`src/rtl/uart_tx_feeder.sv`:
```
// rtl/uart_tx_feeder.sv - byte FIFO and launch sequencer feeding a UART transmitter
module uart_tx_feeder #(
  parameter int DEPTH  = 16,
  parameter int DATA_W = 8
) (
  input  logic                     clk,
  input  logic                     rst,
  input  logic                     wr_en,
  input  logic [DATA_W-1:0]        wr_data,
  input  logic                     clr_ovf,
  output logic                     full,
  output logic                     empty,
  output logic [$clog2(DEPTH):0]   count,
  output logic                     overflow,
  output logic                     busy,
  output logic                     start,
  output logic [DATA_W-1:0]        tx_data_in,
  input  logic                     tx_active,
  input  logic                     done_tx
);

  localparam int AW = $clog2(DEPTH);
  localparam logic [AW:0]   DEPTH_C = DEPTH[AW:0];
  localparam logic [AW:0]   CNT_ONE = 1;
  localparam logic [AW-1:0] PTR_ONE = 1;

  typedef enum logic [1:0] {IDLE, LAUNCH, WAIT_DONE} state_t;

  state_t            state;
  logic [DATA_W-1:0] mem [DEPTH];
  logic [AW-1:0]     wr_ptr;
  logic [AW-1:0]     rd_ptr;
  logic              push;
  logic              pop;

  assign full  = (count == DEPTH_C);
  assign empty = (count == '0);
  assign busy  = (state != IDLE);

  // A write into a full FIFO is dropped even if a pop frees a slot this cycle.
  assign push = wr_en && !full;
  assign pop  = (state == IDLE) && !empty && !tx_active;

  always_ff @(posedge clk) begin
    if (push) mem[wr_ptr] <= wr_data;
  end

  always_ff @(posedge clk or negedge rst) begin
    if (!rst) begin
      wr_ptr   <= '0;
      rd_ptr   <= '0;
      count    <= '0;
      overflow <= 1'b0;
    end else begin
      if (push) wr_ptr <= wr_ptr + PTR_ONE;
      if (pop)  rd_ptr <= rd_ptr + PTR_ONE;
      case ({push, pop})
        2'b10:   count <= count + CNT_ONE;
        2'b01:   count <= count - CNT_ONE;
        default: count <= count;
      endcase
      if (wr_en && full)  overflow <= 1'b1;
      else if (clr_ovf)   overflow <= 1'b0;
    end
  end

  // done_tx is only honoured in WAIT_DONE; strays elsewhere fall through.
  always_ff @(posedge clk or negedge rst) begin
    if (!rst) begin
      state      <= IDLE;
      start      <= 1'b0;
      tx_data_in <= '0;
    end else begin
      case (state)
        IDLE: begin
          start <= 1'b0;
          if (pop) begin
            tx_data_in <= mem[rd_ptr];
            start      <= 1'b1;
            state      <= LAUNCH;
          end
        end
        LAUNCH: begin
          start <= 1'b0;
          state <= WAIT_DONE;
        end
        WAIT_DONE: begin
          start <= 1'b0;
          if (done_tx) state <= IDLE;
        end
        default: begin
          start <= 1'b0;
          state <= IDLE;
        end
      endcase
    end
  end

endmodule

```
`config.mk`:
```
export PLATFORM = asap7
export DESIGN_NAME = uart_tx_feeder
export DESIGN_NICKNAME = d
export VERILOG_FILES = /design/src/rtl/uart_tx_feeder.sv
export SDC_FILE = /design/constraint.sdc
export NUM_CORES = 1
export LEC_CHECK = 0
export BUFFER_PORTS_ARGS = -buffer_cell BUFx2_ASAP7_75t_R
export CORE_MARGIN = 3
export CORE_UTILIZATION = 42
export CORNER = TC
export CTS_CLUSTER_SIZE = 16
export DETAILED_ROUTE_END_ITERATION = 10
export SYNTH_ARGS = -nofsm -noshare
export SYNTH_HDL_FRONTEND = slang
export SYNTH_SLANG_ARGS = --single-unit
```
`constraint.sdc`:
```
# times in ps, capacitances in fF
create_clock -name clk -period 480 [get_ports clk]
set_input_delay 96 -clock clk [delete_from_list [all_inputs] [get_ports clk]]
set_output_delay 96 -clock clk [all_outputs]
set_load 2 [all_outputs]
```
==> flow_summary.ini <==
[routing]
drc_errors = 0
m4RoutedLength_um = 182
antenna_left = 0
wl_m2_um = 899
route.m3.wl_mm = 1.00
drt_iter0_drc = 167
viasPerCell = 7.34
vias = 6671
first_pass_iters = 4
routed_wl_mm = 2.12
drt-wirelength-per-cell_um = 2.33

[die]
io_pins = 32
start_util = 0.432
core_area_um2 = 243
dieHeight_um = 21.8
dieArea_um2 = 475
die_w_um = 21.8
rows = 57

[hold_path]
hold_class = in -> async

[synthesis]
yosys_warnings = 1
ys_types = 37
synthCells = 765
ys_ff_latch = 153
syn_area_per_cell_um2 = 0.137
seq_area_frac_synth = 0.447
synth_area_um2 = 105

[power]
vdd_drop_max_v = 0.00715
pwr-share-comb = 0.423
swShare = 0.336
power_density_nw_per_um2 = 19800
total_power_mw = 2.21
power.clock.fraction = 0.169
netSwitchingPower_mw = 0.742
p_leak_nw = 81.8
internal-power_mw = 1.47
pwr-share-seq = 0.408

[clocking]
cts_tree = built
cts_setup_buffers = 0
htree_levels = 4
clock-sinks = 153
clkLatencyLatePin_ps = 89
clockBufferDepth = 2
cts_resized = 0
ctsHoldBuffers = 0
clk_pin_slew_ps = 16
numCtsBuffers = 17
clockRootBuffer = BUFx4

[timing]
finalCritPeriodShare = 0.853
tightest_slew_ps = 196
fin_skew_ps = 8.37
period_minus_slack_ps = 410
fmax_mhz = 2440
tns_ps = 0
hold_viol = 0
slew_headroom = 0.388
rsz0062_at_grt = false
drv_slew = 0
setup_viol_count_final = 0

[placement]
place_congestion = 0.543
post-dp-hpwl_mm = 1.36
numPortBuffers = 31
placed_cells_incl_taps = 877
post_dp_cell_area_um2 = 106

[cells_and_area]
final_cells = 909
num_antenna_cells = 0
area_delta_synth_final_pct = 6.34
final_area_um2 = 111
finalNetCount = 798
drive_above_1_share = 0.245

[critical_path]
worstPathRequired_ps = 551
cp-start-kind = register
critPathKind = reg -> reg
cp_max_fo = 15
arrival_ps = 481
r2r_cells = 11
cp-end-kind = register

[grt]
grt_max_degree = 83
grt_pass1_wl_mm = 3.23
grt_util_all_layers = 0.0533
grt_pass1_vias = 5997
overflow = 0

[run]
cap_violations = 0

[run_status]
status = complete, no violations
[per-layer routing]
layer  vias up  GRT usage
M7           -          0
M2        3711      0.128
M3         340      0.102
M4          40     0.0153
M1        2578          -
M5           2     0.0133
M6           0          0
[layout make-up]
class                   count  area [um^2]
clock buffers              26         5.09
fillers                  1151          131
inverters                  47         2.11
flip-flops and latches    153         46.8
repair buffers             35         2.67
tie cells                  25         1.09
well taps                 114         3.32
clock inverters             6        0.554
multi-input cells         503         49.8
[cell usage in the layout (no fill, tap or decap), drive strengths merged, types with 5 or more instances in the layout]
master	synthesis	layout
AND2	56	56
AND3	12	12
AND4	5	5
AND5	8	8
AO21	179	179
AO221	15	15
AOI22	8	8
BUF	61	61
DFFASRHQN	25	25
DFFHQN	128	128
INV	47	53
NAND2	27	27
NOR2	126	126
OA21	11	11
OA211	16	16
OAI22	7	7
OR3	10	10
TIEHI	1	25
XNOR2	9	9
[worst max-delay path, cell delays in order (launching register included)]
cell	delay (ps)
DFFASRHQNx1	80
AND5x2	46
OR3x2	59
INVx2	16
AND2x2	31
FAx1	31
INVx1	22
FAx1	24
INVx1	14
AND3x1	24
AO21x1	18
XNOR2x2	24
[cell families (layout without fill, tap and decap cells)]
kind of cell | after synthesis | after routing | synth area share
AND/OR/NAND/NOR | 247 | 247 | 0.224
buffers and inverters | 108 | 114 | 0.0778
AO/OA/AOI/OAI | 245 | 245 | 0.234
other | 1 | 25 | 0.000417
flip-flops | 153 | 153 | 0.447
XOR/XNOR | 9 | 9 | 0.0138
adder cells (fa/ha/maj) | 2 | 2 | 0.00389
[state kept, by name, indices dropped and copies added, names as in the netlist]
name / cells
state: 2
overflow: 1
tx_data_in: 8
mem: 128
rd_ptr: 4
wr_ptr: 4
count: 5
start: 1
[power by group through the flow]
stage / registers (mW) / logic (mW) / clock network, mW
3_3_place_gp: 0.910 / 0.928 / 0
2_1_floorplan: 0.877 / 0.875 / 0
6_report: 0.900 / 0.935 / 0.373
4_1_cts: 0.902 / 0.939 / 0.376
5_1_grt: 0.914 / 0.984 / 0.388
3_5_place_dp: 0.914 / 0.935 / 0
[path summary, 6_finish.rpt]
kind	from	endpoint	slack, ps
worst max-delay path	count[3]$_DFFE_PN0P_	count[3]$_DFFE_PN0P_	70
worst min-delay path	rst	state[1]$_DFFE_PN0P_	25
worst max register to register	count[3]$_DFFE_PN0P_	count[3]$_DFFE_PN0P_	70
worst min register to register	state[0]$_DFFE_PN0P_	state[1]$_DFFE_PN0P_	61
max in group asynchronous	rst	rd_ptr[2]$_DFFE_PN0P_	421
min in group clk	done_tx	state[1]$_DFFE_PN0P_	31
[synthesized netlist by cell type (all sizes together)]
master,number,area [um^2]
AND2,56,4.96
AND3,12,1.05
AND4,5,0.525
AND5,8,2.33
AO21,179,16.0
AO221,15,2.19
AO32,3,0.350
AOI21,3,0.350
AOI211,1,0.175
AOI22,8,1.17
AOI221,1,0.204
BUF,61,6.05
DFFASRHQN,25,9.48
DFFHQN,128,37.3
FA,2,0.408
INV,47,2.10
NAND2,27,2.36
NOR2,126,11.0
OA21,11,1.12
OA211,16,1.87
OAI21,1,0.117
OAI22,7,1.02
OR2,1,0.0875
OR3,10,0.889
OR4,1,0.102
OR5,1,0.117
TIEHI,1,0.0437
XNOR2,9,1.44
[metrics by stage]
stage,util,hold WS (ps),setup WS [ps]
after CTS,0.459,25.1,74.7
after global routing,0.459,23.0,63.2
final,0.459,24.8,70.4
after floorplan,-,59.3,111
after global placement,0.436,60.7,85.0
after detailed placement,0.436,62.7,76.7
Note: power is estimated with default switching activity, not from simulation.
